This design was run with a modified .lib file in place of the original IHP SG13G2 PDK's. Gate delays, capacitances and power were changed (see the excerpt below), so these are not the results of the original IHP SG13G2. The PDK's .lef, .gds and wire RC files are unchanged.

**config.mk**
```make
export PLATFORM = ihp-sg13g2
export DESIGN_NAME = core_fetch_ctrl
export DESIGN_NICKNAME = d
export VERILOG_FILES = /design/src/rtl/core_fetch_pkg.sv /design/src/rtl/core_fetch_fifo.sv /design/src/rtl/core_fetch_ctrl.sv
export SDC_FILE = /design/constraint.sdc
export NUM_CORES = 1
export LEC_CHECK = 0
export BUFFER_PORTS_ARGS = -buffer_cell sg13g2_buf_2
export CORE_MARGIN = 25
export CORE_UTILIZATION = 45
export DETAILED_ROUTE_END_ITERATION = 6
export LIB_FILES = /design/modified/sg13g2_stdcell_typ_1p20V_25C.lib
export MAX_ROUTING_LAYER = Metal4
export PLACE_DENSITY = 0.68
export SLEW_MARGIN = 0
export SYNTH_ARGS = -nofsm -noshare
export SYNTH_HDL_FRONTEND = slang
export SYNTH_SLANG_ARGS = --single-unit
```
**constraint.sdc**
```tcl
create_clock -name clk -period 1.4 [get_ports clk]
set_clock_uncertainty 0.05 [all_clocks]
set_input_delay 0.21 -clock clk [delete_from_list [all_inputs] [get_ports clk]]
set_output_delay 0.21 -clock clk [all_outputs]
set_load 0.005 [all_outputs]
```
**src/rtl/core_fetch_pkg.sv**
```systemverilog
// Shared types and constants for the instruction fetch controller.
// Fetch-state encodings, FIFO entry layout and the word-align helper.
package core_fetch_pkg;

   typedef enum logic [1:0] {
      ST_IDLE  = 2'd0,
      ST_REQ   = 2'd1,
      ST_DRAIN = 2'd2
   } fetch_state_t;

   localparam logic [31:0] ZERO_WORD = 32'h0000_0000;
   localparam logic [31:0] INST_NOP  = 32'h0000_0013;

   typedef struct packed {
      logic [31:0] addr;
      logic [31:0] inst;
   } fetch_entry_t;

   function automatic logic [31:0] align_word(input logic [31:0] a);
      return a & ~32'h0000_0003;
   endfunction

endpackage

```
**src/rtl/core_fetch_fifo.sv**
```systemverilog
// Synchronous fetch buffer of {addr,inst} entries; flush beats push and pop.
// DEPTH must be a power of two so the pointers wrap naturally.
module core_fetch_fifo
   import core_fetch_pkg::*;
#(
   parameter int DEPTH = 2
) (
   input  logic                       clk,
   input  logic                       rst,
   input  logic                       push,
   input  logic                       pop,
   input  logic                       flush,
   input  fetch_entry_t               wr_entry,
   output fetch_entry_t               head,
   output logic [$clog2(DEPTH):0]     count
);

   localparam int AW = $clog2(DEPTH);

   fetch_entry_t   mem [DEPTH];
   logic [AW-1:0]  wr_ptr;
   logic [AW-1:0]  rd_ptr;

   always_ff @(posedge clk) begin
      if (rst || flush) begin
         wr_ptr <= '0;
         rd_ptr <= '0;
         count  <= '0;
      end else begin
         if (push) wr_ptr <= wr_ptr + 1'b1;
         if (pop)  rd_ptr <= rd_ptr + 1'b1;
         count <= count + (AW+1)'(push) - (AW+1)'(pop);
      end
   end

   // storage needs no reset: head is qualified by count in the top
   always_ff @(posedge clk) begin
      if (push && !flush && !rst) mem[wr_ptr] <= wr_entry;
   end

   assign head = mem[rd_ptr];

endmodule

```
**src/rtl/core_fetch_ctrl.sv**
```systemverilog
// Fetch controller: owns the PC, issues one ROM read at a time over req/ack
// and buffers returned words for the IF/ID boundary; handles jumps and hold.
//
// state | meaning
// IDLE  | no read outstanding; issue when the buffer has credit
// REQ   | read outstanding; ack pushes data and may issue back-to-back
// DRAIN | read outstanding after a jump; its data is discarded on ack
module core_fetch_ctrl
   import core_fetch_pkg::*;
#(
   parameter logic [31:0] RESET_ADDR = 32'h0000_0000,
   parameter int          FIFO_DEPTH = 2,
   parameter logic [31:0] NOP_INST   = INST_NOP
) (
   input  logic        clk,
   input  logic        rst,
   input  logic        jump_flag_in,
   input  logic [31:0] jump_addr_in,
   input  logic        hold_flag_in,
   output logic        rom_req_out,
   output logic [31:0] rom_addr_out,
   input  logic        rom_ack_in,
   input  logic [31:0] rom_data_in,
   output logic [31:0] pc_addr_out,
   output logic        inst_valid_out,
   output logic [31:0] inst_out,
   output logic [31:0] inst_addr_out
);

   localparam int CW = $clog2(FIFO_DEPTH) + 1;

   fetch_state_t  state, state_nxt;
   logic [31:0]   pc, pc_nxt;
   logic [31:0]   addr_nxt;
   logic          issue;
   logic          push, pop, credit;
   logic [CW-1:0] count, cnt_nxt;
   fetch_entry_t  head;
   fetch_entry_t  wr_entry;

   assign pop      = inst_valid_out && !hold_flag_in && !jump_flag_in;
   assign push     = (state == ST_REQ) && rom_ack_in && !jump_flag_in;
   assign cnt_nxt  = count + CW'(push) - CW'(pop);
   assign credit   = cnt_nxt < CW'(FIFO_DEPTH);
   assign wr_entry = '{addr: rom_addr_out, inst: rom_data_in};

   always_ff @(posedge clk) begin
      if (rst) begin
         state        <= ST_IDLE;
         pc           <= RESET_ADDR;
         rom_addr_out <= RESET_ADDR;
      end else begin
         state        <= state_nxt;
         pc           <= pc_nxt;
         rom_addr_out <= addr_nxt;
      end
   end

   always_comb begin
      state_nxt = state;
      pc_nxt    = pc;
      addr_nxt  = rom_addr_out;
      issue     = 1'b0;
      case (state)
         ST_IDLE: begin
            if (!jump_flag_in && credit) begin
               issue     = 1'b1;
               state_nxt = ST_REQ;
            end
         end
         ST_REQ: begin
            if (rom_ack_in) begin
               if (jump_flag_in)  state_nxt = ST_IDLE;
               else if (credit)   issue     = 1'b1;
               else               state_nxt = ST_IDLE;
            end else if (jump_flag_in) begin
               state_nxt = ST_DRAIN;
            end
         end
         ST_DRAIN: begin
            if (rom_ack_in) state_nxt = ST_IDLE;
         end
         default: state_nxt = ST_IDLE;
      endcase
      if (issue) begin
         addr_nxt = pc;
         pc_nxt   = pc + 32'd4;
      end
      // a redirect overrides any increment, including while draining
      if (jump_flag_in) pc_nxt = align_word(jump_addr_in);
   end

   core_fetch_fifo #(
      .DEPTH (FIFO_DEPTH)
   ) u_fifo (
      .clk      (clk),
      .rst      (rst),
      .push     (push),
      .pop      (pop),
      .flush    (jump_flag_in),
      .wr_entry (wr_entry),
      .head     (head),
      .count    (count)
   );

   assign rom_req_out    = (state != ST_IDLE);
   assign pc_addr_out    = pc;
   assign inst_valid_out = (count != '0);
   assign inst_out       = inst_valid_out ? head.inst : NOP_INST;
   assign inst_addr_out  = inst_valid_out ? head.addr : ZERO_WORD;

endmodule
```
**ihp-sg13g2_excerpts/config.mk**
```make
# Some lines of ihp-sg13g2/config.mk
# The design's config.mk overrides what is set with ?=.
export DONT_USE_CELLS += \
sg13g2_lgcp_1 \
sg13g2_sighold \
sg13g2_slgcp_1 \
sg13g2_dfrbp_2
export MIN_ROUTING_LAYER    ?= Metal2
export MAX_ROUTING_LAYER    ?= Metal5
```
**ihp-sg13g2_excerpts/tech.lef**
```lef
# Some lines of ihp-sg13g2/lef/sg13g2_tech.lef
LAYER Metal1
  TYPE ROUTING ;
  DIRECTION HORIZONTAL ;
  PITCH 0.42 ;
  WIDTH 0.16 ;
END Metal1
LAYER Metal2
  TYPE ROUTING ;
  DIRECTION VERTICAL ;
  PITCH 0.48 ;
  WIDTH 0.20 ;
END Metal2
LAYER Metal3
  TYPE ROUTING ;
  DIRECTION HORIZONTAL ;
  PITCH 0.42 ;
  WIDTH 0.20 ;
END Metal3
LAYER Metal4
  TYPE ROUTING ;
  DIRECTION VERTICAL ;
  PITCH 0.48 ;
  WIDTH 0.20 ;
END Metal4
LAYER Metal5
  TYPE ROUTING ;
  DIRECTION HORIZONTAL ;
  PITCH 0.42 ;
  WIDTH 0.20 ;
END Metal5
# Some lines of ihp-sg13g2/lef/sg13g2_stdcell.lef
SITE CoreSite
  CLASS CORE ;
  SIZE 0.48 BY 3.78 ;
END CoreSite
```
**ihp-sg13g2_excerpts/setRC.tcl**
```tcl
# Some lines of ihp-sg13g2/setRC.tcl
# Resistance in kohm and capacitance in pF, per um of wire. Final timing uses extracted values instead.
set_layer_rc -layer Metal2 -resistance 2.53519E-03 -capacitance 1.69121E-04
set_layer_rc -layer Metal3 -resistance 1.54329E-03 -capacitance 1.82832E-04
set_layer_rc -layer Metal4 -resistance 6.31424E-04 -capacitance 1.66454E-04
set_layer_rc -layer Metal5 -resistance 6.84051E-04 -capacitance 8.57431E-05
set_wire_rc -signal -resistance 2.07259E-03 -capacitance 1.73072E-04
set_wire_rc -clock -resistance 2.48603E-03 -capacitance 1.44812E-04
```
**ihp-sg13g2_excerpts/modified/cells.lib**
```liberty
/* modified .lib (not the original values) */
/* Excerpt of the modified library that the flow read. It holds, for a selection of cell families,
   the type with the most instances after synthesis of the first run. It also covers part of the
   worst setup path after layout of the first run. Delay tables are given for some arcs of that
   path, cut to the rows and columns near its slews and loads. Of an arc's conditions, only those
   that set its delay on the path are kept. The other tables are samples, cut to their first index
   points. Everything else is left out. */
/* /design/modified/sg13g2_stdcell_typ_1p20V_25C.lib (modified) */
library (sg13g2_stdcell_typ_1p20V_25C) {
  delay_model : table_lookup;
  capacitive_load_unit (1,pf);
  leakage_power_unit : "1pW";
  time_unit : "1ns";
  voltage_unit : "1V";
  nom_voltage : 1.2;
  power_lut_template (POWER_7x7ds1) {
    variable_1 : input_transition_time;
    variable_2 : total_output_net_capacitance;
  }
  lu_table_template (TIMING_DELAY_7x7ds1) {
    variable_1 : input_net_transition;
    variable_2 : total_output_net_capacitance;
  }
  power_lut_template (passive_POWER_7x1ds1) {
    variable_1 : input_transition_time;
  }
  cell (sg13g2_a21oi_1) {
    area : 9.072;
    cell_leakage_power : 113.332;
    pin (Y) {
      direction : "output";
      function : "!((A1*A2)+B1)";
      internal_power () {
        related_pin : "B1";
        rise_power (POWER_7x7ds1) {
          index_1 ("0.0186, 0.0966");
          index_2 ("0.001, 0.0234");
          values ( \
            "0.00194021, 0.00232732", \
            "0.00188878, 0.00211201" \
          );
        }
      }
    }
    pin (A1) {
      direction : "input";
      capacitance : 0.00397837;
    }
    pin (A2) {
      direction : "input";
      capacitance : 0.00402533;
    }
    pin (B1) {
      direction : "input";
      capacitance : 0.00379934;
    }
  }
  cell (sg13g2_a221oi_1) {
    area : 14.5152;
    pin (Y) {
      direction : "output";
      function : "!((A1*A2)+(B1*B2)+C1)";
      timing () {
        related_pin : "B1";
        timing_sense : negative_unate;
        timing_type : combinational;
        when : "(A1 * !A2 * B2 * !C1)";
        cell_rise (TIMING_DELAY_7x7ds1) {
          index_1 ("0.0186, 0.0966");
          index_2 ("0.001, 0.0234, 0.039");
          values ( \
            "0.114523, 0.355478, 0.520544", \
            "0.146526, 0.39114, 0.556922" \
          );
        }
      }
    }
    pin (A1) {
      direction : "input";
      capacitance : 0.00391585;
    }
    pin (A2) {
      direction : "input";
      capacitance : 0.00396326;
    }
    pin (B1) {
      direction : "input";
      capacitance : 0.00386038;
    }
    pin (B2) {
      direction : "input";
      capacitance : 0.00398718;
    }
    pin (C1) {
      direction : "input";
      capacitance : 0.00376979;
    }
  }
  cell (sg13g2_and2_1) {
    area : 9.072;
    cell_leakage_power : 71.5572;
    pin (X) {
      direction : "output";
      function : "(A*B)";
    }
    pin (A) {
      direction : "input";
      capacitance : 0.00358501;
    }
    pin (B) {
      direction : "input";
      capacitance : 0.00357593;
    }
  }
  cell (sg13g2_and2_2) {
    area : 10.8864;
    pin (X) {
      direction : "output";
      function : "(A*B)";
      timing () {
        related_pin : "A";
        timing_sense : positive_unate;
        timing_type : combinational;
        cell_fall (TIMING_DELAY_7x7ds1) {
          index_1 ("0.0186, 0.0966, 0.174");
          index_2 ("0.001, 0.0468");
          values ( \
            "0.0766922, 0.147176", \
            "0.118659, 0.190303", \
            "0.147452, 0.221343" \
          );
        }
      }
    }
    pin (A) {
      direction : "input";
      capacitance : 0.00357948;
    }
    pin (B) {
      direction : "input";
      capacitance : 0.00360004;
    }
  }
  cell (sg13g2_buf_1) {
    area : 7.2576;
    cell_leakage_power : 92.6663;
    pin (X) {
      direction : "output";
      function : "A";
    }
    pin (A) {
      direction : "input";
      capacitance : 0.00242183;
    }
  }
  cell (sg13g2_buf_2) {
    area : 9.072;
    pin (X) {
      direction : "output";
      function : "A";
      timing () {
        related_pin : "A";
        timing_sense : positive_unate;
        timing_type : combinational;
        cell_fall (TIMING_DELAY_7x7ds1) {
          index_1 ("0.0186, 0.0966, 0.174");
          index_2 ("0.001, 0.0468");
          values ( \
            "0.0451753, 0.0907003", \
            "0.0720232, 0.11851", \
            "0.0896747, 0.137571" \
          );
        }
      }
    }
    pin (A) {
      direction : "input";
      capacitance : 0.00280261;
    }
  }
  cell (sg13g2_buf_8) {
    area : 23.5872;
    pin (X) {
      direction : "output";
      function : "A";
      timing () {
        related_pin : "A";
        timing_sense : positive_unate;
        timing_type : combinational;
        cell_fall (TIMING_DELAY_7x7ds1) {
          index_1 ("0.0186, 0.0966");
          index_2 ("0.001, 0.1872");
          values ( \
            "0.0466502, 0.0951522", \
            "0.0741465, 0.123544" \
          );
        }
      }
    }
    pin (A) {
      direction : "input";
      capacitance : 0.00916538;
    }
  }
  cell (sg13g2_dfrbpq_1) {
    area : 48.9888;
    cell_leakage_power : 362.466;
    pin (Q) {
      direction : "output";
      function : "IQ";
      timing () {
        related_pin : "CLK";
        timing_sense : non_unate;
        timing_type : rising_edge;
        cell_rise (TIMING_DELAY_7x7ds1) {
          index_1 ("0.0186, 0.0966");
          index_2 ("0.001, 0.0234, 0.039");
          values ( \
            "0.10004, 0.141796, 0.169518", \
            "0.124085, 0.166209, 0.194006" \
          );
        }
      }
    }
    pin (CLK) {
      direction : "input";
      capacitance : 0.00362828;
      internal_power () {
        rise_power (passive_POWER_7x1ds1) {
          index_1 ("0.0186, 0.0966");
          values ( \
            "0.00927931, 0.00895482" \
          );
        }
      }
    }
    pin (D) {
      direction : "input";
      capacitance : 0.0018597;
    }
    pin (RESET_B) {
      direction : "input";
      capacitance : 0.00666352;
    }
    ff (IQ,IQN) {
      clear : "RESET_B'";
      clocked_on : "CLK";
      next_state : "D";
    }
  }
  cell (sg13g2_inv_1) {
    area : 5.4432;
    cell_leakage_power : 44.1022;
    pin (Y) {
      direction : "output";
      function : "!(A)";
      timing () {
        related_pin : "A";
        timing_sense : negative_unate;
        timing_type : combinational;
        cell_rise (TIMING_DELAY_7x7ds1) {
          index_1 ("0.0186, 0.0966");
          index_2 ("0.001, 0.0234, 0.039");
          values ( \
            "0.0183026, 0.0755582, 0.114042", \
            "0.0354517, 0.113367, 0.153384" \
          );
        }
      }
    }
    pin (A) {
      direction : "input";
      capacitance : 0.00395708;
    }
  }
  cell (sg13g2_mux2_1) {
    area : 18.144;
    cell_leakage_power : 179.827;
    pin (X) {
      direction : "output";
      function : "(!S*A0)+(S*A1)";
      timing () {
        related_pin : "A0";
        timing_sense : positive_unate;
        timing_type : combinational;
        cell_rise (TIMING_DELAY_7x7ds1) {
          index_1 ("0.0186, 0.0966, 0.174");
          index_2 ("0.001, 0.0234, 0.039");
          values ( \
            "0.0653205, 0.123709, 0.160411", \
            "0.0946831, 0.153347, 0.190128", \
            "0.114664, 0.174066, 0.210966" \
          );
        }
      }
      internal_power () {
        related_pin : "S";
        rise_power (POWER_7x7ds1) {
          index_1 ("0.0186, 0.0966, 0.174");
          index_2 ("0.001, 0.0234");
          values ( \
            "0.00762449, 0.00794419", \
            "0.00754776, 0.00785125", \
            "0.00752155, 0.00776557" \
          );
        }
      }
    }
    pin (A0) {
      direction : "input";
      capacitance : 0.00300299;
    }
    pin (A1) {
      direction : "input";
      capacitance : 0.00311538;
    }
    pin (S) {
      direction : "input";
      capacitance : 0.00545433;
    }
  }
  cell (sg13g2_nand2_1) {
    area : 7.2576;
    cell_leakage_power : 59.3093;
    pin (Y) {
      direction : "output";
      function : "!(A*B)";
      timing () {
        related_pin : "A";
        timing_sense : negative_unate;
        timing_type : combinational;
        cell_rise (TIMING_DELAY_7x7ds1) {
          index_1 ("0.0186, 0.0966, 0.174");
          index_2 ("0.001, 0.0234");
          values ( \
            "0.0152211, 0.0581964", \
            "0.0292828, 0.0867737", \
            "0.0363001, 0.109416" \
          );
        }
      }
    }
    pin (A) {
      direction : "input";
      capacitance : 0.00277049;
    }
    pin (B) {
      direction : "input";
      capacitance : 0.002859;
    }
  }
  cell (sg13g2_nor2_1) {
    area : 7.2576;
    cell_leakage_power : 65.5096;
    pin (Y) {
      direction : "output";
      function : "!(A+B)";
      timing () {
        related_pin : "A";
        timing_sense : negative_unate;
        timing_type : combinational;
        cell_rise (TIMING_DELAY_7x7ds1) {
          index_1 ("0.0186, 0.0966, 0.174");
          index_2 ("0.001, 0.0234, 0.039");
          values ( \
            "0.0318804, 0.131417, 0.199649", \
            "0.0498641, 0.15507, 0.223532", \
            "0.0596357, 0.175709, 0.245044" \
          );
        }
      }
    }
    pin (A) {
      direction : "input";
      capacitance : 0.00337515;
    }
    pin (B) {
      direction : "input";
      capacitance : 0.00324016;
    }
  }
  cell (sg13g2_o21ai_1) {
    area : 9.072;
    cell_leakage_power : 100.046;
    pin (Y) {
      direction : "output";
      function : "!((A1+A2)*B1)";
      timing () {
        related_pin : "A1";
        timing_sense : negative_unate;
        timing_type : combinational;
        cell_fall (TIMING_DELAY_7x7ds1) {
          index_1 ("0.0186, 0.0966");
          index_2 ("0.001, 0.0234");
          values ( \
            "0.0486598, 0.148453", \
            "0.0768728, 0.185383" \
          );
        }
      }
    }
    pin (A1) {
      direction : "input";
      capacitance : 0.0034727;
    }
    pin (A2) {
      direction : "input";
      capacitance : 0.00344082;
    }
    pin (B1) {
      direction : "input";
      capacitance : 0.00330592;
    }
  }
  cell (sg13g2_or2_1) {
    area : 9.072;
    cell_leakage_power : 95.3628;
    pin (X) {
      direction : "output";
      function : "(A+B)";
      timing () {
        related_pin : "A";
        timing_sense : positive_unate;
        timing_type : combinational;
        cell_fall (TIMING_DELAY_7x7ds1) {
          index_1 ("0.0186, 0.0966");
          index_2 ("0.001, 0.0234");
          values ( \
            "0.08531, 0.144786", \
            "0.112321, 0.172553" \
          );
        }
      }
    }
    pin (A) {
      direction : "input";
      capacitance : 0.00330813;
    }
    pin (B) {
      direction : "input";
      capacitance : 0.00307814;
    }
  }
  cell (sg13g2_tiehi) {
    area : 7.2576;
    cell_leakage_power : 29.6137;
    pin (L_HI) {
      direction : "output";
      function : "1";
    }
  }
  cell (sg13g2_xnor2_1) {
    area : 14.5152;
    cell_leakage_power : 128.546;
    pin (Y) {
      direction : "output";
      function : "!(A^B)";
      timing () {
        related_pin : "A";
        timing_sense : non_unate;
        timing_type : combinational;
        cell_rise (TIMING_DELAY_7x7ds1) {
          index_1 ("0.0186, 0.0966");
          index_2 ("0.001, 0.0234");
          values ( \
            "0.0369893, 0.126762", \
            "0.0557177, 0.148636" \
          );
        }
      }
    }
    pin (A) {
      direction : "input";
      capacitance : 0.00719589;
    }
    pin (B) {
      direction : "input";
      capacitance : 0.00651304;
    }
  }
}
```
# results with the modified .lib
# Word level (Yosys, flattened, before mapping)
# Memories as Yosys holds them, arrays and structs flattened. A register that Yosys moved wholly into a read port is not among the register bits.
# Cells that the tools add are included.
op_classes:
  add_sub_neg: 5
  n_lt_le_gt_ge: 1
  n_eq_ne: 6
  n_mux: 20
  n_reduce_logical: 17
op_table:
  columns: ["cell", "n"]
  rows:
  - ["32-bit 2-to-1 mux", 4]
  - ["32-bit by 3-bit adder with 32-bit output, second input constant", 1]
  - ["2-bit 2-to-1 mux", 6]
  - ["1-bit 2-to-1 mux", 8]
  - ["1-bit logical AND", 7]
  - ["3-bit inequality test, second input constant", 2]
  - ["2-bit one-hot mux with 3 select lines", 1]
  - ["2-bit nonzero test", 3]
  - ["2-bit inequality test, second input constant", 2]
  - ["4-bit AND reduction", 1]
  - ["1-bit zero test", 3]
  - ["1-bit adder, second input constant", 2]
  - ["2-bit by 1-bit adder with 2-bit output", 1]
  - ["2-bit by 1-bit equality test with 1-bit output, second input constant", 1]
  - ["2-bit equality test, second input constant", 1]
  - ["2-bit zero test", 1]
  - ["2-bit less-than comparator, second input constant", 1]
  - ["1-bit one-hot mux with 2 select lines", 1]
  - ["2-bit OR reduction", 1]
  - ["2-bit by 1-bit subtractor with 2-bit output", 1]
  - ["1-bit logical OR", 1]
totals:
  reg_bits: 70
  ram_bits: 128
  out_inout_bits: 130
  elab_cells: 57
  mem_count: 1
memory_table:
  columns: ["name", "depth", "word_bits", "read_ports", "rd_clocked_by_memory_dff", "wr", "line_no", "source"]
  rows:
  - ["u_fifo.mem", 2, 64, 1, 1, 1, "core_fetch_fifo.sv:20", "fetch_entry_t mem [DEPTH];"]

# Logic depth before layout (Yosys ltp)
# Gate-level depths: netlist of the first run.
logic_depth:
  depth_word: 12
  mapped_depth: 11

# Hierarchy
# A second synthesis of the first run with hierarchy kept.
hier_totals:
  cells_unflattened: 823
  hier_area_um2: 17490.8
modules_own_cells:
  columns: ["mod", "instances", "cells_each", "area_per_inst_um2", "seq_area_each_um2"]
  rows:
  - ["core_fetch_fifo", 1, 365, 10882.7, 6515.5]
  - ["core_fetch_ctrl", 1, 458, 6608.0, 3037.3]

# Least setup slack after synthesis of the first run
# Ideal clock, no wire load.
synth_path:
  path_kind: "input port to flip-flop"
  startpoint: "input port hold_flag_in"
  endpoint: "register pc[15], in the netlist pc_addr_out[15]"
  setup_time_ns: 0.084
  arrival_ns: 1.130
  t_required_ns: 1.266
  slack_ns: 0.136
  cell_stages: 10
  path_buffers: 4
  cell_sequence: "buf_2 -> o21ai_1 -> a22oi_1 -> o21ai_1 -> buf_2 -> and2_1 -> buf_1 -> buf_2 -> a221oi_1 -> a21oi_1"
synth_via:
  elab_chain_len: 10
  elab_cells_between_ends: 12
synth_lines:
  columns: ["element", "line_no", "source"]
  rows:
  - ["start: declaration", "core_fetch_ctrl.sv:19", "input logic hold_flag_in,"]
  - ["1-bit zero test *", "core_fetch_ctrl.sv:41", "assign pop = inst_valid_out && !hold_flag_in && !jump_flag_in;"]
  - ["1-bit logical AND * (2 in series)", "core_fetch_ctrl.sv:41", null]
  - ["2-bit by 1-bit subtractor with 2-bit output *", "core_fetch_ctrl.sv:43", "assign cnt_nxt = count + CW'(push) - CW'(pop);"]
  - ["2-bit less-than comparator *", "core_fetch_ctrl.sv:44", "assign credit = cnt_nxt < CW'(FIFO_DEPTH);"]
  - ["1-bit 2-to-1 mux", "core_fetch_ctrl.sv:74", "else if (credit) issue = 1'b1;"]
  - ["1-bit 2-to-1 mux", "core_fetch_ctrl.sv:73", "if (jump_flag_in) state_nxt = ST_IDLE;"]
  - ["1-bit 2-to-1 mux", "core_fetch_ctrl.sv:72", "if (rom_ack_in) begin"]
  - ["1-bit one-hot mux with 2 select lines *", "core_fetch_ctrl.sv:64", "case (state)"]
  - ["2-bit nonzero test (no source line) *", null, null]
  - ["end signal: assignment", "core_fetch_ctrl.sv:54", "pc <= pc_nxt;"]
  - ["end: declaration", "core_fetch_ctrl.sv:33", "logic [31:0] pc, pc_nxt;"]
# Every way passes the cells marked *; elsewhere a longest branch is shown, timed or not.
# A chain may end at the register's enable or synchronous reset.

# Final worst setup path of the first run
layout_path:
  startpoint: "input port jump_flag_in"
  endpoint: "register pc[15], in the netlist pc_addr_out[15]"
layout_via:
  elab_chain_len: 10
  elab_cells_between_ends: 14
layout_lines:
  columns: ["element", "line_no", "source"]
  rows:
  - ["start: declaration", "core_fetch_ctrl.sv:17", "input logic jump_flag_in,"]
  - ["1-bit zero test", "core_fetch_ctrl.sv:41, core_fetch_ctrl.sv:42, core_fetch_ctrl.sv:66", null]
  - ["1-bit logical AND", "core_fetch_ctrl.sv:42", "assign push = (state == ST_REQ) && rom_ack_in && !jump_flag_in;"]
  - ["2-bit by 1-bit adder with 2-bit output", "core_fetch_ctrl.sv:43", null]
  - ["2-bit by 1-bit subtractor with 2-bit output", "core_fetch_ctrl.sv:43", null]
  - ["2-bit less-than comparator", "core_fetch_ctrl.sv:44", null]
  - ["1-bit 2-to-1 mux", "core_fetch_ctrl.sv:74", null]
  - ["1-bit 2-to-1 mux", "core_fetch_ctrl.sv:73", null]
  - ["1-bit 2-to-1 mux", "core_fetch_ctrl.sv:72", null]
  - ["1-bit one-hot mux with 2 select lines", "core_fetch_ctrl.sv:64", null]
  - ["2-bit nonzero test (no source line)", null, null]
# Parallel ways exist; a longest one is shown, timed or not.

# Use of the excerpt's cells after synthesis of the first run
synth_cells_by_type:
  columns: ["cell_type", "n", "area_um2"]
  rows:
  - ["dfrbpq_1", 191, 9356.9]
  - ["nand2_1", 146, 1059.6]
  - ["mux2_1", 129, 2340.6]
  - ["a21oi_1", 120, 1088.6]
  - ["buf_1", 68, 493.5]
  - ["nor2_1", 25, 181.4]
  - ["o21ai_1", 23, 208.7]
  - ["and2_1", 15, 136.1]
  - ["inv_1", 13, 70.8]
  - ["buf_2", 9, 81.6]
  - ["or2_1", 5, 45.4]
  - ["a221oi_1", 4, 58.1]
  - ["buf_8", 3, 70.8]
  - ["xnor2_1", 2, 29.0]
  - ["tiehi", 1, 7.3]
  - ["other types (18)", 173, 1768.2]
  - ["total", 927, 16996.5]

# Worst setup path after layout of the first run, arc by arc
# Extracted parasitics: loads include the wires, and delays are computed at the effective capacitance, not at the whole load.
layout_path_start:
  path_kind: "input port to flip-flop"
  port_arrival_ns: 0.2100
layout_path_arcs:
  columns: ["cell_type", "arc", "edges", "wire_delay_in_ns", "in_slew_ns", "load_cap_pF", "arc_delay_ns", "t_out_ns"]
  rows:
  - ["dlygate4sd3_1", "A to X", "fall to fall", 0.0000, 0.0001, 0.0055, 0.2696, 0.4796]
  - ["buf_4", "A to X", "fall to fall", 0.0000, 0.0323, 0.0294, 0.0654, 0.5450]
  - ["buf_1", "A to X", "fall to fall", 0.0006, 0.0268, 0.0113, 0.0603, 0.6059]
  - ["or2_1", "A to X", "fall to fall", 0.0001, 0.0323, 0.0094, 0.1125, 0.7184]
  - ["a22oi_1", "B2 to Y", "fall to rise", 0.0001, 0.0419, 0.0048, 0.0961, 0.8146]
  - ["o21ai_1", "A1 to Y", "rise to fall", 0.0000, 0.0964, 0.0077, 0.1091, 0.9238]
  - ["and2_2", "A to X", "fall to fall", 0.0000, 0.0717, 0.0079, 0.1160, 1.0398]
  - ["buf_2", "A to X", "fall to fall", 0.0000, 0.0318, 0.0111, 0.0598, 1.0996]
  - ["buf_8", "A to X", "fall to fall", 0.0002, 0.0220, 0.0650, 0.0636, 1.1633]
  - ["buf_8", "A to X", "fall to fall", 0.0016, 0.0290, 0.0480, 0.0621, 1.2271]
  - ["a221oi_1", "B1 to Y", "fall to rise", 0.0005, 0.0242, 0.0054, 0.1642, 1.3918]
  - ["a21oi_1", "A1 to Y", "rise to fall", 0.0000, 0.1610, 0.0026, 0.1109, 1.5028]
layout_path_end:
  arrival_ns: 1.5028
  t_required_ns: 1.5327
  slack_ns: 0.0299

# results with the modified .lib
==> flow_summary.ini, run 1 <==
[outcome]
status = finished, violations left
violations = fanout limit

[clock_tree]
clock_sinks = 191
insertion_delay_ns = 0.27
cts_tree = built
cts_root_buffer = buf_8
path_clk_slew_ns = 0.02
h-tree-depth = 5
cts_buffers = 49
clockBufferDepth = 3

[pwr]
seqPwrFrac_pct = 57.5
switchingPower_mw = 2.41
combPwrFrac_pct = 6.0
intPower_mw = 9.40
peakVddDrop_v = 0.0149
swShare_pct = 20.4
p_leak_nw = 624
clkPwrFrac_pct = 36.6
cellPowerDensity_mw_per_mm2 = 537

[finish]
final_util_pct = 59.0
final_common_cell = buf_2
n_antenna_cell = 0
finalNetCount = 1457
final_cell_mix = 211 x buf_2, 191 x dfrbpq_1, 191 x tiehi
syn_to_final_growth_pct = 29.4
nFillCells = 2018
layoutNonFillerInstCount = 1387
final_area_mm2 = 0.0220
drive_gt1_share_pct = 20.3

[grt]
grt_pass1_wl_um = 54100
grt_max_degree = 17
grt_pass1_vias = 8010
antenna_found_initial = 0
grt.total_usage_pct = 10.8
globalRouteOverflowTotal = 0

[sta]
whs_ns = 0.0357
finalSetupViolations = 0
fin_crit_sh_pct = 97.9
rsz0062_at_grt = yes
fmax_ghz = 0.730
drv_slew = 0
tightest_slew_ns = 0.281
maxSlewHeadroom_pct = 88.8
fanout_violations = 1
hold_violations = 0
setup-tns-final_ns = 0
finalWorstPathRequiredPeriod_ns = 1.37

[hold_path]
holdPathEnd = u_fifo.mem[0][29]
hold_path.class = in2reg
hold_depth = 2
hold_path.startpoint = rom_data_in[29]

[floorplanning]
die_h_um = 244
pin_count = 199
tapCellCount = 0
rows = 51
die_x_um = 244
dieArea_mm2 = 0.0597
core-area_mm2 = 0.0373
initial_utilization_pct = 45.6

[routing]
first_iter_violations = 314
wl_per_cell_um = 25.8
ant_nets = 0
dr.pass1.iters = 4
wirelength_um = 35700
viasPerCell = 5.36
drc = 0
vias = 7428

[placed_design]
place_congestion = 0.642
io_buffers = 190
place_area_mm2 = 0.0204
post-dp-hpwl_um = 28400
post-place-cells = 1333

[setup_path]
cp-end-kind = register
rr_startpoint = pc_addr_out[2]
ff2ff_path_depth = 6
cp-start-kind = input pin
critPathRequiredTime_ns = 1.53
reg2reg_to = pc_addr_out[23]
crit_type = in2reg
r2r_setup_slack_ns = 0.17
cp_max_fo = 8
arrival_ns = 1.50

[logic_synthesis]
synthXorXnorAreaFrac_pct = 0.342
syn_inst = 927
synth_comb_area_leader = simple AND/OR/NAND/NOR gates
ys_seq_area_share_pct = 55.1
syn_area_per_cell_um2 = 18.3
ys_warn_count = 1
muxShareOfSynthArea_pct = 13.8
synth_area_mm2 = 0.0170
synthSimpleGateAreaFrac_pct = 16.6
ys_types = 33
ys_seq_elements = 191
synth_compound_area_share_pct = 9.53

[run]
cap_violations = 0
[worst max path at each step]
stage	from	to	slack [ns]	depth (start not counted)
finish	jump_flag_in	pc_addr_out[15]	0.03	12
global route	jump_flag_in	pc_addr_out[15]	-0.01	12
CTS	jump_flag_in	pc_addr_out[22]	0.03	10
detailed placement	jump_flag_in	pc_addr_out[22]	0.02	9
global placement	jump_flag_in	pc_addr_out[27]	0.07	9
floorplan	hold_flag_in	pc_addr_out[15]	0.14	10
[cell type report]
cell class	instances	area [µm²]	area share (%)
tie	197	1430	6.50
multi-input combinational	638	6860	31.2
clock buffer	49	1500	6.84
clock inverter	1	5.44	0.0247
timing repair buffer	298	2770	12.6
sequential	191	9360	42.5
inverter	13	70.8	0.322
[timing repair]
action,CTS,global route
hold buffers,2,0
endpoints found under the setup margin,0,27
setup buffers,0,2
endpoints found under the hold margin,2,0
gates resized for setup,0,14
[cells by family (layout without fill, tap and decap cells)]
family	after synthesis	after routing
XOR/XNOR	4	4
flip-flops	191	191
buffers and inverters	96	361
other	2	197
multiplexers	129	129
AO/OA/AOI/OAI	171	171
AND/OR/NAND/NOR	334	334
[synthesized netlist by cell type]
| cell type | n | area, µm² |
|---|---|---|
| dfrbpq_1 | 191 | 9360 |
| nand2_1 | 146 | 1060 |
| mux2_1 | 129 | 2340 |
| a21oi_1 | 120 | 1090 |
| buf_1 | 68 | 494 |
| nand2b_1 | 64 | 581 |
| nor2_1 | 25 | 181 |
| o21ai_1 | 23 | 209 |
| a22oi_1 | 22 | 239 |
| nor2b_1 | 18 | 163 |
| nand3_1 | 16 | 145 |
| and2_1 | 15 | 136 |
| nor3_1 | 15 | 136 |
| inv_1 | 13 | 70.8 |
| nand4_1 | 12 | 131 |
| buf_2 | 9 | 81.6 |
| and4_1 | 5 | 72.6 |
| nor4_1 | 5 | 54.4 |
| or2_1 | 5 | 45.4 |
| a221oi_1 | 4 | 58.1 |
| and3_1 | 3 | 38.1 |
| buf_8 | 3 | 70.8 |
| a21o_1 | 2 | 25.4 |
| buf_4 | 2 | 29.0 |
| or3_1 | 2 | 25.4 |
| xnor2_1 | 2 | 29.0 |
| xor2_1 | 2 | 29.0 |
| buf_16 | 1 | 45.4 |
| nor2_2 | 1 | 10.9 |
| nor4_2 | 1 | 21.8 |
| or4_1 | 1 | 14.5 |
| tiehi | 1 | 7.26 |
| tielo | 1 | 7.26 |
[critical path: stages]
cell and delay [ns]:
dlygate4sd3_1 0.27, buf_4 0.07, buf_1 0.06, or2_1 0.11, a22oi_1 0.10, o21ai_1 0.11
and2_2 0.12, buf_2 0.06, buf_8 0.06, buf_8 0.06, a221oi_1 0.16, a21oi_1 0.11
[per-layer routing]
metal | vias to the layer above | GRT usage, % | routed length, µm
Metal2 | 3293 | 18.9 | 18600
Metal5 | - | - | 0
Metal4 | 0 | 0 | 789
Metal3 | 87 | 13.0 | 16300
Metal1 | 4048 | - | -
[power groups by stage]
| stage | combinational, mW | sequential, mW | clock [mW] |
|---|---|---|---|
| 2_1_floorplan | 0.477 | 6.77 | 0 |
| 3_3_place_gp | 0.669 | 6.82 | 0 |
| 3_5_place_dp | 0.681 | 6.83 | 0 |
| 4_1_cts | 0.691 | 6.79 | 4.41 |
| 5_1_grt | 0.792 | 6.82 | 4.65 |
| 6_report | 0.703 | 6.79 | 4.32 |
[state kept, by name, summed over array words and instances, names as in the netlist, named ones only]
name,cells
u_fifo.mem,124
u_fifo.rd_ptr,1
pc_addr_out,30
u_fifo.count,2
state,2
rom_addr_out,30
u_fifo.wr_ptr,1
[metrics by stage]
step	worst slack, ns	total power, mW
after floorplan	0.136	7.24
final	0.0299	11.8
after detailed placement	0.0221	7.51
after global routing	-0.0107	12.3
after global placement	0.0718	7.49
after CTS	0.0347	11.9
Note: power is estimated with default switching activity, not from simulation.
==> run 2, diff against run 1 <==
--- a/config.mk
+++ b/config.mk
@@ -5,6 +5,7 @@
 export SDC_FILE = /design/constraint.sdc
 export NUM_CORES = 1
 export LEC_CHECK = 0
+export ABC_AREA = 1
 export BUFFER_PORTS_ARGS = -buffer_cell sg13g2_buf_2
 export CORE_MARGIN = 25
 export CORE_UTILIZATION = 45
# results with the modified .lib
==> flow_summary.ini, run 2 <==
[setup_path]
cp-start-kind = register
path_cells = nand2_2 -> nor2b_2 -> nand4_1 -> nor2b_2 -> nand4_1 -> nor2b_2 -> nand4_1 -> nor2b_2 -> nand4_1 -> nor2b_2 -> nand4_1 -> nor2b_2 -> nand2_2 -> inv_4 -> nand2_2 -> nand2_2 -> nand3_1 -> nand2b_2 -> nand2_2 -> inv_2
max_stage_delay_ns = 0.12
path_delay_family = simple AND/OR/NAND/NOR gates
critPathBufInv = 2
critPathRequiredTime_ns = 1.55
cp-startpoint = pc_addr_out[3]
cp_max_fo = 4
rr_startpoint = pc_addr_out[3]
cp-end-kind = register
cp_slowest_cell = dfrbpq_2
arrival_ns = 1.57
crit_type = reg2reg
critPathMostFrequentCell = nor2b_2

[clock_tree]
clock_sinks = 191
path_clk_slew_ns = 0.02
clockBufferDepth = 3
cts_tree = built
insertion_delay_ns = 0.27
holdBufCountCts = 0
cts_root_buffer = buf_8
cts_buffers = 49
h-tree-depth = 5

[logic_synthesis]
synth_flop_cell = dfrbpq_1
yosysTopAreaCellShare_pct = 55.8
synth_top_cell_by_area = dfrbpq_1
ys_types = 33
syn_inst = 1113
syn_area_per_cell_um2 = 15.1
synth_area_leaders = dfrbpq_1 56%, o21ai_1 13%, nand2_1 9.3%
synth_area_mm2 = 0.0168
yosysMostFrequentCell = o21ai_1
ys_seq_area_share_pct = 55.8
ys_warn_count = 1
ys_seq_elements = 191
yosys-top-cells-count = 234 x o21ai_1, 215 x nand2_1, 191 x dfrbpq_1

[finish]
finalNetCount = 1705
top_register = u_fifo.mem
largest_reg_flops = 124
drive_gt1_share_pct = 19.7
final_cell_mix = 234 x o21ai_1, 218 x buf_2, 214 x nand2_1
final_common_cell = o21ai_1
layoutNonFillerInstCount = 1637
syn_to_final_growth_pct = 32.9
nFillCells = 2013
final_util_pct = 61.3
final_area_mm2 = 0.0223
n_antenna_cell = 0

[placed_design]
place_area_mm2 = 0.0206
post-place-cells = 1576
io_buffers = 190
post-dp-hpwl_um = 29000
place_congestion = 0.681

[routing]
wirelength_um = 36000
routedLengthmetal2_um = 18700
viasPerCell = 4.99
metal3_length_um = 17100
ant_nets = 0
wl_per_cell_um = 22.0
metal4RoutedLength_um = 252
first_iter_violations = 398
dr.pass1.iters = 5
top_layer = Metal4
drc = 0
vias = 8162

[floorplanning]
die_h_um = 243
core-area_mm2 = 0.0364
tapCellCount = 0
dieArea_mm2 = 0.0591
die_x_um = 243
initial_utilization_pct = 46.1
rows = 50
pin_count = 199

[pwr]
switchingPower_mw = 3.42
peakVddDrop_v = 0.0148
combPwrFrac_pct = 12.8
swShare_pct = 24.5
p_leak_nw = 584
clkPwrFrac_pct = 31.3
seqPwrFrac_pct = 55.9
fin_total_pwr_mw = 14.0
intPower_mw = 10.6
cellPowerDensity_mw_per_mm2 = 627

[hold_path]
hold_path.startpoint = rst
hold_path.class = in2reg

[sta]
fmax_ghz = 0.703
maxSlewHeadroom_pct = 91.4
finalWorstSetupSlack_ns = -0.0222
fanout_violations = 1
hold_violations = 0
finalWorstPathRequiredPeriod_ns = 1.42
finalSetupViolations = 6
tightest_slew_ns = 0.217
rsz0062_at_grt = yes
whs_ns = 0.0375
fin_crit_sh_pct = 102
drv_slew = 0

[grt]
grt_max_degree = 17
grt.total_usage_pct = 11.0
grt_pass1_vias = 8604
grt_pass1_wl_um = 54900
globalRouteOverflowTotal = 0
antenna_found_initial = 0

[outcome]
violations = fanout limit, setup timing
status = finished, violations left

[run]
cap_violations = 0
run 2: through the flow:
stage          setup slack [ns]  setup TNS, ns
3_3_place_gp          -0.000890      -0.000890
3_5_place_dp            -0.0237         -0.101
6_report                -0.0222        -0.0737
5_1_grt                  -0.165          -1.57
2_1_floorplan            -0.129         -0.671
4_1_cts                 -0.0133        -0.0321
run 2: what timing repair did:
action	in CTS	in global routing
pin swaps	1	8
setup endpoints to repair	45	43
setup buffers	4	5
gates resized for setup	14	20
run 2: layout make-up:
type | instances | area, µm² | area share, %
Tie cell | 197 | 1430 | 6.41
Sequential cell | 191 | 9360 | 42.0
Timing Repair Buffer | 354 | 3150 | 14.1
Multi-Input combinational cell | 665 | 5850 | 26.2
Clock inverter | 1 | 5.44 | 0.0244
Clock buffer | 51 | 1520 | 6.81
Inverter | 178 | 983 | 4.41
run 2: final timing paths:
path / slack, ns / end / depth (start not counted)
setup / recovery: -0.02 / pc_addr_out[30] / 20
hold / removal: 0.04 / pc_addr_out[11] / 2
setup reg to reg: -0.02 / pc_addr_out[30] / 20
hold reg to reg: 0.15 / u_fifo.mem[0][12] / 2
run 2: power groups by stage:
stage                     clock (mW)  combinational [mW]  sequential, mW
after global routing            4.68                2.04            7.89
after floorplan                    0                1.17            7.75
after detailed placement           0                1.75            7.86
after global placement             0                1.70            7.83
after CTS                       4.45                1.77            7.82
final                           4.38                1.79            7.81
run 2: logic make-up after synthesis:
logic type | after synthesis | share of synthesized area, %
compound gates | 336 | 18.4
xor+xnor | 9 | 0.779
buf+inv | 255 | 9.60
flops | 191 | 55.8
other cells | 2 | 0.0865
simple gates | 320 | 15.4
run 2: metal layers:
| metal | global-route usage [%] | up-vias |
|---|---|---|
| Metal1 | - | 4562 |
| Metal2 | 18.5 | 3540 |
| Metal3 | 13.8 | 60 |
| Metal4 | 0 | 0 |
| Metal5 | - | - |
==> run 3, diff against run 2 <==
--- a/config.mk
+++ b/config.mk
@@ -13,6 +13,7 @@
 export LIB_FILES = /design/modified/sg13g2_stdcell_typ_1p20V_25C.lib
 export MAX_ROUTING_LAYER = Metal4
 export PLACE_DENSITY = 0.68
+export SKIP_CTS_REPAIR_TIMING = 1
 export SLEW_MARGIN = 0
 export SYNTH_ARGS = -nofsm -noshare
 export SYNTH_HDL_FRONTEND = slang
# results with the modified .lib
==> flow_summary.ini, run 3 (same netlist as run 2, synthesis figures left out) <==
[outcome]
status = finished, violations left
violations = fanout limit, setup timing

[hold_path]
hold_depth = 2
hold_path.startpoint = rst
hold_path.class = in2reg
holdPathEnd = pc_addr_out[11]

[routing]
routedLengthmetal2_um = 18800
ant_nets = 0
dr.pass1.iters = 5
metal4RoutedLength_um = 157
metal3_length_um = 17100
wirelength_um = 36100
wl_per_cell_um = 22.1
drc = 0
vias = 8134
viasPerCell = 4.98
first_iter_violations = 368

[sta]
finalWorstSetupSlack_ns = -0.0366
tightest_slew_ns = 0.213
fanout_violations = 1
drv_slew = 0
rsz0062_at_grt = yes
fin_crit_sh_pct = 103
whs_ns = 0.0376
setup-tns-final_ns = -0.143
maxSlewHeadroom_pct = 91.5
hold_violations = 0
finalSetupViolations = 7
fmax_ghz = 0.696
finalWorstPathRequiredPeriod_ns = 1.44

[setup_path]
cp-end-kind = register
cp-start-kind = register
crit_type = reg2reg
rr_startpoint = pc_addr_out[3]
ff2ff_path_depth = 20
cp_max_fo = 4
r2r_setup_slack_ns = -0.04
critPathRequiredTime_ns = 1.55
arrival_ns = 1.59
reg2reg_to = pc_addr_out[30]

[clock_tree]
cts_buffers = 49
clockBufferDepth = 3
clock_sinks = 191
path_clk_slew_ns = 0.02
cts_tree = built
h-tree-depth = 5
cts_root_buffer = buf_8
insertion_delay_ns = 0.27

[placed_design]
post-place-cells = 1576
io_buffers = 190
place_area_mm2 = 0.0206
place_congestion = 0.681
post-place-ws_ns = -0.0237
post-dp-hpwl_um = 29000

[finish]
n_antenna_cell = 0
final_util_pct = 61.2
largest_reg_flops = 124
layoutNonFillerInstCount = 1634
drive_gt1_share_pct = 19.5
final_area_mm2 = 0.0223
finalNetCount = 1702
top_register = u_fifo.mem
final_cell_mix = 234 x o21ai_1, 217 x buf_2, 214 x nand2_1
final_common_cell = o21ai_1
syn_to_final_growth_pct = 32.6

[pwr]
fin_total_pwr_mw = 14.0
combPwrFrac_pct = 12.7
seqPwrFrac_pct = 55.9
cellPowerDensity_mw_per_mm2 = 628
peakVddDrop_v = 0.0149
p_leak_nw = 584
clkPwrFrac_pct = 31.4
switchingPower_mw = 3.42
swShare_pct = 24.5
intPower_mw = 10.6

[floorplanning]
pin_count = 199
dieArea_mm2 = 0.0591
rows = 50
initial_utilization_pct = 46.1
tapCellCount = 0
die_h_um = 243
core-area_mm2 = 0.0364
die_x_um = 243

[grt]
globalRouteOverflowTotal = 0
antenna_found_initial = 0
grt_max_degree = 17
grt_pass1_vias = 8593
grt.total_usage_pct = 11.0
grt_pass1_wl_um = 54800

[run]
cap_violations = 0
-- run 3: cell types whose count changed in the layout (fill, tap and decap cells not counted) --
| cell | delta |
|---|---|
| a21oi_1 | +2 |
| nor3_2 | -1 |
| a21oi_2 | -2 |
| nor3_1 | +1 |
| buf_1 | -2 |
| buf_2 | -1 |
-- run 3: layout make-up --
| type | instances | area, µm² |
|---|---|---|
| multi-input combinational | 665 | 5830 |
| timing repair buffer | 351 | 3120 |
| clock buffer | 51 | 1520 |
| inverter | 178 | 983 |
| fill | 2025 | 14100 |
| clock inverter | 1 | 5.44 |
| tie | 197 | 1430 |
| sequential | 191 | 9360 |
-- run 3: power groups by stage --
stage	registers [mW]	logic (mW)	clock network [mW]
after detailed placement	7.86	1.75	0
after floorplan	7.75	1.17	0
after global placement	7.83	1.70	0
after global routing	7.89	2.04	4.68
final	7.81	1.78	4.39
after CTS	7.82	1.76	4.45
-- run 3: how the worst max path moves through the flow --
stage | from | endpoint | slack, ns
6_report | pc_addr_out[3] | pc_addr_out[30] | -0.04
5_1_grt | pc_addr_out[3] | pc_addr_out[31] | -0.17
4_1_cts | u_fifo.count[0] | inst_addr_out[27] | -0.17
3_5_place_dp | pc_addr_out[3] | pc_addr_out[30] | -0.02
3_3_place_gp | pc_addr_out[3] | pc_addr_out[27] | -0.0009
2_1_floorplan | pc_addr_out[2] | pc_addr_out[30] | -0.13
-- run 3: critical path, stage by stage, from the launching register on --
cell	delay (ns)
dfrbpq_2	0.12
nand2_2	0.04
nor2b_2	0.04
nand4_1	0.10
nor2b_2	0.06
nand4_1	0.11
nor2b_2	0.06
nand4_1	0.10
nor2b_2	0.06
nand4_1	0.10
nor2b_2	0.06
nand4_1	0.10
nor2b_2	0.08
nand2_2	0.08
inv_4	0.03
nand2_2	0.04
nand2_2	0.02
nand3_1	0.05
nand2b_2	0.03
nand2_2	0.03
inv_2	0.02
-- run 3: per-layer routing --
layer   part of all wire, %  vias to the layer above  global-route usage, %
Metal5                    0                        -                      -
Metal4                 0.44                        0                      0
Metal3                   47                       57                   13.8
Metal2                   52                     3521                   18.5
Metal1                    -                     4556                      -
